[config.mk]
export PLATFORM = asap7
export DESIGN_NAME = crc_frame_engine
export DESIGN_NICKNAME = d
export VERILOG_FILES = /design/src/rtl/crc_frame_engine.sv
export SDC_FILE = /design/constraint.sdc
export NUM_CORES = 1
export LEC_CHECK = 0
export ABC_AREA = 0
export BUFFER_PORTS_ARGS = -buffer_cell BUFx2_ASAP7_75t_R
export CELL_PAD_IN_SITES_DETAIL_PLACEMENT = 0
export CELL_PAD_IN_SITES_GLOBAL_PLACEMENT = 1
export CORE_MARGIN = 2
export CORE_UTILIZATION = 40
export CORNER = WC
export CTS_BUF_LIST = BUFx8_ASAP7_75t_R BUFx16f_ASAP7_75t_R
export DETAILED_ROUTE_END_ITERATION = 16
export PLACE_DENSITY = 0.86
export SLEW_MARGIN = 10
export SYNTH_ARGS = -nofsm -noshare
export SYNTH_HDL_FRONTEND = slang
export SYNTH_SLANG_ARGS = --single-unit
[constraint.sdc]
# times in ps, capacitances in fF
create_clock -name clk -period 525 [get_ports clk]
set_clock_uncertainty 5 [all_clocks]
set_input_delay 105 -clock clk [delete_from_list [all_inputs] [get_ports clk]]
set_output_delay 105 -clock clk [all_outputs]
set_load 10 [all_outputs]
[src/rtl/crc_frame_engine.sv]
// crc_frame_engine
// Streaming CRC engine. Framed DATA_W-bit beats arrive over a valid/ready
// handshake, and the engine emits one CRC result per frame. Generate mode
// returns the CRC of the frame. Check mode tests a frame that carries its own
// CRC as trailing beats against RESIDUE.
// Optional feature macro: CRC_STATS_EN adds the frame_cnt/err_cnt statistics
// outputs.

module crc_frame_engine #(
    parameter int               CRC_W   = 8,
    parameter int               DATA_W  = 8,
    parameter logic [CRC_W-1:0] POLY    = 8'h07,
    parameter logic [CRC_W-1:0] INIT    = 8'h00,
    parameter logic [CRC_W-1:0] XOROUT  = 8'h00,
    parameter logic [CRC_W-1:0] RESIDUE = 8'h00
) (
    input  logic              clk,
    input  logic              rst,
    input  logic              mode,
    input  logic              s_valid,
    output logic              s_ready,
    input  logic [DATA_W-1:0] s_data,
    input  logic              s_last,
    output logic              crc_valid,
    output logic [CRC_W-1:0]  crc_out,
    output logic              crc_ok
`ifdef CRC_STATS_EN
    ,
    output logic [15:0]       frame_cnt,
    output logic [15:0]       err_cnt
`endif
);

    typedef enum logic [1:0] {
        IDLE = 2'd0,
        RUN  = 2'd1,
        DONE = 2'd2
    } state_t;

    state_t             state;
    state_t             state_next;
    logic [CRC_W-1:0]   crc_reg;
    logic [CRC_W-1:0]   crc_next;
    logic [CRC_W-1:0]   result;
    logic               mode_r;
    logic               frame_mode;
    logic               accept;

    // Shift one whole beat through the CRC register, MSB first. A plain left
    // shift also covers CRC_W == 1, where a [CRC_W-2:0] slice would not exist.
    function automatic logic [CRC_W-1:0] crc_step(input logic [CRC_W-1:0] cur,
                                                  input logic [DATA_W-1:0] data);
        logic [CRC_W-1:0] r;
        logic             fb;
        r = cur;
        for (int i = DATA_W - 1; i >= 0; i--) begin
            fb = r[CRC_W-1] ^ data[i];
            r  = (r << 1) ^ (fb ? POLY : '0);
        end
        return r;
    endfunction

    // Handshake, the next-register value, and the mode that governs the
    // current frame. On the first beat, that mode is taken straight from the
    // pin.
    always_comb begin
        s_ready    = !rst && (state != DONE);
        crc_valid  = !rst && (state == DONE);
        accept     = s_valid && s_ready;
        crc_next   = crc_step(crc_reg, s_data);
        result     = crc_next ^ XOROUT;
        frame_mode = (state == IDLE) ? mode : mode_r;
    end

    // Next-state logic. The DONE state lasts a single cycle and always
    // returns to IDLE.
    always_comb begin
        state_next = state;
        case (state)
            IDLE, RUN: begin
                if (accept) begin
                    state_next = s_last ? DONE : RUN;
                end
            end
            DONE:    state_next = IDLE;
            default: state_next = IDLE;
        endcase
    end

    // Sequential logic for the state, the CRC register, and the results that
    // are held between frames.
    always_ff @(posedge clk) begin
        if (rst) begin
            state   <= IDLE;
            crc_reg <= INIT;
            mode_r  <= 1'b0;
            crc_out <= '0;
            crc_ok  <= 1'b0;
        end else begin
            state <= state_next;
            if (state == DONE) begin
                crc_reg <= INIT;
            end else if (accept) begin
                crc_reg <= crc_next;
            end
            if (accept && (state == IDLE)) begin
                mode_r <= mode;
            end
            if (accept && s_last) begin
                crc_out <= result;
                crc_ok  <= frame_mode && (result == RESIDUE);
            end
        end
    end

`ifdef CRC_STATS_EN
    // Frame and error counters. Each one advances during the single DONE cycle
    // and wraps naturally at 16 bits.
    always_ff @(posedge clk) begin
        if (rst) begin
            frame_cnt <= '0;
            err_cnt   <= '0;
        end else if (crc_valid) begin
            frame_cnt <= frame_cnt + 16'd1;
            if (mode_r && !crc_ok) begin
                err_cnt <= err_cnt + 16'd1;
            end
        end
    end
`endif

endmodule
==> results of run 1 <==
[final cells by class]
| type | instances | area [um^2] | area share (%) |
|---|---|---|---|
| inverter | 13 | 0.598 | 2.94 |
| timing repair buffer | 23 | 1.68 | 8.24 |
| sequential | 20 | 5.83 | 28.7 |
| clock buffer | 3 | 0.525 | 2.58 |
| multi-input combinational | 86 | 10.3 | 50.7 |
| tap | 48 | 1.40 | 6.88 |
[cell usage after synthesis (2+ instances only)]
cell      instances  share of area (%)
OR3x1             6                2.9
OA211x2          14                8.9
BUFx3             2               0.95
AOI21x1           3                1.9
XNOR2x1          16                 15
OR2x2             7                3.3
AO21x1            3                1.4
DFFHQNx1         20                 32
AND3x1            4                1.9
BUFx6f            3                2.4
OA21x2            2                1.1
BUFx2            13                5.1
XOR2x2            4                3.5
NAND2x1          12                5.7
XNOR2x2           4                3.5
INVx1            12                2.9
AND2x2            3                1.4
[report_power, final]
group	switching, mW	internal, mW
clock network	0.0106	0.0152
logic	0.0320	0.0305
registers	0.00398	0.0428
total	0.0466	0.0885
[per-stage QoR]
step | total power [mW] | cell area, um^2 | worst slack [ps] | std cells
2_1_floorplan | 0.107 | 18.4 | 135 | 138
3_3_place_gp | 0.110 | 19.8 | 115 | 190
3_5_place_dp | 0.111 | 19.8 | 113 | 190
4_1_cts | 0.136 | 20.3 | 71.4 | 193
5_1_grt | 0.140 | 20.3 | 57.9 | 193
6_report | 0.135 | 20.3 | 72.7 | 193
[metal layers]
| metal | GRT usage, % | vias to the layer above | wire, um |
|---|---|---|---|
| M2 | 7.38 | 570 | 126 |
| M3 | 6.16 | 57 | 137 |
| M1 | - | 429 | - |
| M5 | 1.38 | 0 | 12 |
| M7 | 0 | - | 0 |
| M6 | 0 | 0 | 0 |
| M4 | 1.80 | 14 | 31 |
[cells by family (layout without fill, tap and decap cells)]
group | after synthesis | after routing
buf+inv | 32 | 39
compound gates | 24 | 24
simple gates | 38 | 38
flops | 20 | 20
xor+xnor | 24 | 24
[worst max path at each step]
stage | slack (ps) | to | start
floorplan | 135 | crc_out[7] | crc_reg[6]
global route | 58 | s_ready | state[1]
detailed placement | 113 | crc_valid | rst
CTS | 71 | s_ready | state[1]
global placement | 115 | crc_valid | rst
finish | 73 | s_ready | state[1]
[worst max-delay path, stage by stage, from the launching register on]
cell and delay [ps]:
DFFHQNx1 93, INVx1 29, AOI21x1 70, BUFx2 86
[cells in the final DEF, fill, tap and decap left out, types with 2 or more instances in the layout]
master / netlist / layout
BUFx2: 13 / 23
DFFHQNx1: 20 / 20
XNOR2x1: 16 / 16
OA211x2: 14 / 14
INVx1: 12 / 12
NAND2x1: 12 / 12
OR2x2: 7 / 7
OR3x1: 6 / 6
AND3x1: 4 / 4
XOR2x2: 4 / 4
XNOR2x2: 4 / 4
AOI21x1: 3 / 3
AND2x2: 3 / 3
AO21x1: 3 / 3
BUFx8: 0 / 3
OA21x2: 2 / 2
==> results.sh, run 1 <==
export IMPL_tns_ps=0
export IMPL_power_leakage_nw=223
export IMPL_start_util_pct=42.4
export IMPL_whs_ps=77.1
export IMPL_vdd_ir_drop_max_mv=1.33
export IMPL_holdPathStages=3
export IMPL_rows=24
export IMPL_grt_pass1_vias=1037
export IMPL_final_max_slew_viol_count=0
export IMPL_setup_viol_count_final=0
export IMPL_maxSlewHeadroom_pct=34.8
export IMPL_post_drt_wl_per_cell_um=1.59
export IMPL_reg2reg_depth=5
export IMPL_first_pass_iters=2
export IMPL_cp_max_fo=12
export IMPL_antenna_left=0
export IMPL_reg2reg_to="crc_out[2]"
export IMPL_synth_area_um2=18.4
export IMPL_hold_end="state[0]"
export IMPL_start_kind="flop"
export IMPL_post_route_period_util_pct=86.1
export IMPL_syn_area_per_cell_um2=0.133
export IMPL_grt_pass1_wl_um=504
export IMPL_syn_nets=151
export IMPL_synth_comb_area_leader="XOR/XNOR gates"
export IMPL_synth_distinct_cells=27
export IMPL_synthAdderAreaFrac_pct=0
export IMPL_cts_inserted_buffers=3
export IMPL_cts_root_buffer="BUFx8"
export IMPL_port_buffers=23
export IMPL_top_level_ports=24
export IMPL_die_h_um=10.8
export IMPL_yosys_area_share_xor_xnor_pct=22.2
export IMPL_place_congestion=0.487
export IMPL_max_freq_mhz=2210
export IMPL_clock_path_buffers=2
export IMPL_dp_hpwl_um=252
export IMPL_cts_resized=0
export IMPL_ys_ff_latch=20
export IMPL_timing_rr_start="crc_reg[0]"
export IMPL_grt_setup_unrepaired="false"
export IMPL_cts_setup_buffers=0
export IMPL_maxCapViolations=0
export IMPL_diodes=0
export IMPL_synth_compound_area_share_pct=14.9
export IMPL_clk_latency_ps=63
export IMPL_tightest_slew_ps=208
export IMPL_drtIter0Drc=36
export IMPL_route_detailed_drc=0
export IMPL_wl_um=306
export IMPL_die_x_um=10.8
export IMPL_synthCells=138
export IMPL_finish_utilization_pct=46.9
export IMPL_crit_arrival_ps=342
export IMPL_grt_overflow_total=0
export IMPL_h_tree_depth=1
export IMPL_ctsHoldBuffers=0
export IMPL_ys_flop_type="DFFHQNx1"
export IMPL_synthArstFlopShare_pct=0
export IMPL_cts_sinks=20
export IMPL_area_delta_synth_final_pct=10.4
export IMPL_die_area_um2=116
export IMPL_min_delay_start="s_last"
export IMPL_grt_max_degree=17
export IMPL_vias=1070
export IMPL_synth_seq_area_share_pct=31.7
export IMPL_coreArea_um2=43.4
export IMPL_fin_crit_ps=452
export IMPL_fill_cells=210
export IMPL_rrSetupSlack_ps=149
export IMPL_drive_gt1_share_pct=42.8
export IMPL_status="finished, final reports clean"
export IMPL_hold_path_class="primary input to flop"
export IMPL_gr_usage_all_layers_pct=3.41
export IMPL_cts_tree="built"
export IMPL_clkSlewWorstSetupHoldPaths_ps=22
export IMPL_finalHoldViolCount=0
export IMPL_via_per_inst=5.54
export IMPL_crit_path_end_kind="primary output"
export IMPL_num_nets_final=160
export IMPL_yosys_area_share_simple_pct=18.9
export IMPL_p_per_area_nw_per_um2=6650
export IMPL_critPathRequiredTime_ps=415
export IMPL_path_class="flop to primary output"
export IMPL_yosysWarnings=1
Note: power is estimated with default switching activity, not from simulation.
==> run 2: changes to the inputs <==
- REMOVE_ABC_BUFFERS: not set -> 1
==> run 2 against run 1 <==
Against the previous run: non-clock buffer count is the same; worst hold slack gained 1.8 ps; sequential share of layout area is the same; sequential power is essentially flat; first-iteration DRC count shrank 56%; critical endpoint unchanged; flip-flop and latch count is the same; worst setup slack lost 1.5 ps; utilization is the same.
==> results.sh, run 2 (synthesis results as in run 1) <==
export IMPL_finalHoldViolCount=0
export IMPL_fin_crit_ps=454
export IMPL_via_per_inst=5.46
export IMPL_cts_tree="built"
export IMPL_grt_setup_unrepaired="false"
export IMPL_critPathRequiredTime_ps=415
export IMPL_tightest_slew_ps=208
export IMPL_num_nets_final=160
export IMPL_start_util_pct=42.4
export IMPL_mostFrequentLayoutCells="BUFx2 (23), DFFHQNx1 (20), XNOR2x1 (16)"
export IMPL_cts_setup_buffers=0
export IMPL_vias=1053
export IMPL_port_buffers=23
export IMPL_cts_inserted_buffers=3
export IMPL_vdd_ir_drop_max_mv=1.62
export IMPL_place_congestion=0.484
export IMPL_critical_path_max_stage_delay_ps=94
export IMPL_slowest_stage="DFFHQNx1"
export IMPL_h_tree_depth=1
export IMPL_coreArea_um2=43.4
export IMPL_die_h_um=10.8
export IMPL_maxCapViolations=0
export IMPL_cts_root_buffer="BUFx8"
export IMPL_p_per_area_nw_per_um2=6630
export IMPL_first_pass_iters=2
export IMPL_die_x_um=10.8
export IMPL_maxSlewHeadroom_pct=34.9
export IMPL_top_level_ports=24
export IMPL_gr_usage_all_layers_pct=3.38
export IMPL_post_drt_wl_per_cell_um=1.55
export IMPL_reg2reg_to="crc_out[7]"
export IMPL_wl_um=300
export IMPL_reg2reg_depth=5
export IMPL_holdPathStages=3
export IMPL_ctsHoldBuffers=0
export IMPL_grt_max_degree=17
export IMPL_start_kind="flop"
export IMPL_rrSetupSlack_ps=144
export IMPL_drive_gt1_share_pct=42.8
export IMPL_die_area_um2=116
export IMPL_antenna_left=0
export IMPL_crit_path_end_kind="primary output"
export IMPL_timing_rr_start="crc_reg[6]"
export IMPL_grt_pass1_vias=1065
export IMPL_whs_ps=78.9
export IMPL_dp_hpwl_um=249
export IMPL_route_detailed_drc=0
export IMPL_clk_latency_ps=63
export IMPL_final_max_slew_viol_count=0
export IMPL_drtIter0Drc=16
export IMPL_min_delay_start="s_last"
export IMPL_setup_viol_count_final=0
export IMPL_clock_path_buffers=2
export IMPL_grt_overflow_total=0
export IMPL_hold_end="state[0]"
export IMPL_critPathTopFamily="buffers and inverters"
export IMPL_tns_ps=0
export IMPL_power_leakage_nw=223
export IMPL_critical_path_buf_inv_count=2
export IMPL_area_delta_synth_final_pct=10.4
export IMPL_hold_path_class="primary input to flop"
export IMPL_layout_commonest_cell="BUFx2"
export IMPL_rows=24
export IMPL_cts_sinks=20
export IMPL_clkSlewWorstSetupHoldPaths_ps=22
export IMPL_path_class="flop to primary output"
export IMPL_grt_pass1_wl_um=497
export IMPL_crit_arrival_ps=344
export IMPL_status="finished, final reports clean"
export IMPL_cts_resized=0
export IMPL_crit_chain="INVx1 > AOI21x1 > BUFx2"
export IMPL_fin_cells=193
export IMPL_place_inst=190
export IMPL_diodes=0
export IMPL_post_route_period_util_pct=86.4
export IMPL_cp_max_fo=12
export IMPL_max_freq_mhz=2200
export IMPL_critPathLaunch="state[1]"
-- run 2: cell counts in the layout (fill, tap and decap cells not counted) --
No cell type changed its count.
-- run 2: final cells by class --
type / instances / area [um^2]
well taps: 48 / 1.40
multi-input cells: 86 / 10.3
flip-flops and latches: 20 / 5.83
clock buffers: 3 / 0.525
inverters: 13 / 0.598
repair buffers: 23 / 1.68
fillers: 219 / 23.1
-- run 2: worst register-to-register path, delay by kind of cell (launching register included) --
kind / cells / stage delay, ps
flops: 1 / 99
simple gates: 1 / 37
compound gates: 1 / 38
xor+xnor: 3 / 183
-- run 2: worst max path at each step --
stage	to	slack, ps	cells past startpoint
final	s_ready	71	3
after global routing	s_ready	56	3
after CTS	s_ready	70	3
after detailed placement	crc_valid	115	4
after global placement	crc_valid	116	4
after floorplan	crc_out[3]	111	5
-- run 2: layer usage --
| metal | track usage (%) | routed length [um] | vias to the layer above |
|---|---|---|---|
| M2 | 7.45 | 123 | 554 |
| M7 | 0 | 0 | - |
| M3 | 6.22 | 132 | 54 |
| M5 | 1.27 | 17 | 0 |
| M6 | 0 | 0 | 0 |
| M1 | - | - | 430 |
| M4 | 1.56 | 26 | 15 |
-- run 2: metrics by stage --
step           power (mW)  worst slack (ps)  util, %  area, um^2
6_report            0.135              71.3     46.9        20.3
4_1_cts             0.136              69.9     46.9        20.3
3_3_place_gp        0.110               116     45.7        19.8
5_1_grt             0.140              55.8     46.9        20.3
3_5_place_dp        0.110               115     45.7        19.8
2_1_floorplan       0.102               111        -        16.7
-- run 2: where the power goes --
group          switching, mW  leakage [nW]  total, mW  internal (mW)
Sequential           0.00392          54.5     0.0468         0.0428
Combinational         0.0317           158     0.0623         0.0305
Clock                 0.0106          9.90     0.0258         0.0152
==> run 3: changes to the inputs <==
- BUFFER_PORTS_ARGS: -buffer_cell BUFx2_ASAP7_75t_R -> not set
- CAP_MARGIN: not set -> 10
- DONT_BUFFER_PORTS: not set -> 1
- PLACE_DENSITY: 0.86 -> 0.8
==> run 3 against run 2 <==
Against the previous run: combinational power down 4.7%; count of clock-buffer cells in the layout up 1; sequential power about the same; total power up 2.0%; non-clock buffer count down 22.
==> results.sh, run 3 (synthesis results as in run 1) <==
export IMPL_port_buffers=0
export IMPL_drive_gt1_share_pct=33.1
export IMPL_cts_resized=0
export IMPL_p_seq_share_pct=33.9
export IMPL_num_nets_final=138
export IMPL_dpl_worst_slack_ps=141
export IMPL_stdcell_area_um2=18.9
export IMPL_fill_cells=206
export IMPL_start_util_pct=42.4
export IMPL_post_route_period_util_pct=84.6
export IMPL_grt_max_degree=17
export IMPL_vdd_ir_drop_max_mv=1.58
export IMPL_critPathRequiredTime_ps=415
export IMPL_power_leakage_nw=196
export IMPL_fin_crit_ps=444
export IMPL_cts_setup_buffers=0
export IMPL_cts_root_buffer="BUFx8"
export IMPL_start_kind="flop"
export IMPL_cts_sinks=20
export IMPL_first_pass_iters=2
export IMPL_layout_commonest_cell="DFFHQNx1"
export IMPL_die_x_um=10.8
export IMPL_grt_overflow_total=0
export IMPL_fin_cells=172
export IMPL_p_per_area_nw_per_um2=7280
export IMPL_finalHoldViolCount=0
export IMPL_grt_pass1_wl_um=446
export IMPL_h_tree_depth=1
export IMPL_hold_path_class="primary input to flop"
export IMPL_clock_path_buffers=2
export IMPL_final_max_slew_viol_count=0
export IMPL_mostFrequentLayoutCells="DFFHQNx1 (20), XNOR2x1 (16), OA211x2 (14)"
export IMPL_regArea_um2=5.83
export IMPL_multi_input_area_um2=10.3
export IMPL_whs_ps=44.2
export IMPL_layout_setup_ws_ps=80.9
export IMPL_ctsHoldBuffers=0
export IMPL_netSwitchingPower_mw=0.0456
export IMPL_post_drt_wl_per_cell_um=1.67
export IMPL_cts_inserted_buffers=3
export IMPL_place_congestion=0.500
export IMPL_die_h_um=10.8
export IMPL_dp_hpwl_um=239
export IMPL_finish_utilization_pct=43.6
export IMPL_top_level_ports=24
export IMPL_vias=997
export IMPL_finalPower_mw=0.138
export IMPL_crit_path_end_kind="primary output"
export IMPL_die_area_um2=116
export IMPL_wl_um=287
export IMPL_coreArea_um2=43.4
export IMPL_cp_max_fo=12
export IMPL_route_detailed_drc=0
export IMPL_path_class="flop to primary output"
export IMPL_diodes=0
export IMPL_pwr_share_comb_pct=43.1
export IMPL_cts_tree="built"
export IMPL_place_inst=168
export IMPL_max_freq_mhz=2250
export IMPL_p_int_mw=0.0918
export IMPL_setup_viol_count_final=0
export IMPL_maxSlewHeadroom_pct=36.2
export IMPL_post_dp_cell_area_um2=18.2
export IMPL_grt_setup_unrepaired="false"
export IMPL_via_per_inst=5.80
export IMPL_gr_usage_all_layers_pct=3.08
export IMPL_antenna_left=0
export IMPL_clk_latency_ps=64
export IMPL_crit_arrival_ps=334
export IMPL_sw_frac_of_total_pct=33.2
export IMPL_rows=24
export IMPL_area_delta_synth_final_pct=2.69
export IMPL_tightest_slew_ps=204
export IMPL_p_clk_share_pct=22.9
export IMPL_drtIter0Drc=25
export IMPL_status="finished, final reports clean"
export IMPL_tns_ps=0
export IMPL_maxCapViolations=0
export IMPL_grt_pass1_vias=919
export IMPL_clkSlewWorstSetupHoldPaths_ps=23
-- run 3: metal layers --
metal | up-vias | global-route usage, % | wire length [um]
M1 | 384 | - | -
M2 | 542 | 6.48 | 108
M3 | 51 | 5.00 | 115
M4 | 20 | 1.56 | 32
M5 | 0 | 2.29 | 31
M6 | 0 | 0 | 0
M7 | - | 0 | 0
-- run 3: power by group through the flow --
stage / registers [mW] / clock network [mW] / logic [mW]
6_report: 0.0467 / 0.0316 / 0.0594
5_1_grt: 0.0470 / 0.0332 / 0.0621
4_1_cts: 0.0467 / 0.0321 / 0.0597
3_5_place_dp: 0.0479 / 0 / 0.0594
3_3_place_gp: 0.0478 / 0 / 0.0590
2_1_floorplan: 0.0476 / 0 / 0.0547
-- run 3: critical path: stages, from the launching register on --
cell	delay [ps]
DFFHQNx1	93
INVx1	27
AOI21x1	66
BUFx2	84
-- run 3: worst paths after layout --
kind                   start  slack, ps  cells after the start          to
hold / removal           rst         44                      2  crc_out[2]
hold reg to reg     state[1]         91                      1    state[0]
setup / recovery    state[1]         81                      3     s_ready
setup reg to reg  crc_reg[6]        145                      5  crc_out[7]
-- run 3: final cells by class --
cell class / instances / area share [%]
Clock buffer: 4 / 3.70
Inverter: 13 / 3.16
Multi-Input combinational cell: 86 / 54.5
Sequential cell: 20 / 30.8
Tap cell: 48 / 7.40
Timing Repair Buffer: 1 / 0.386
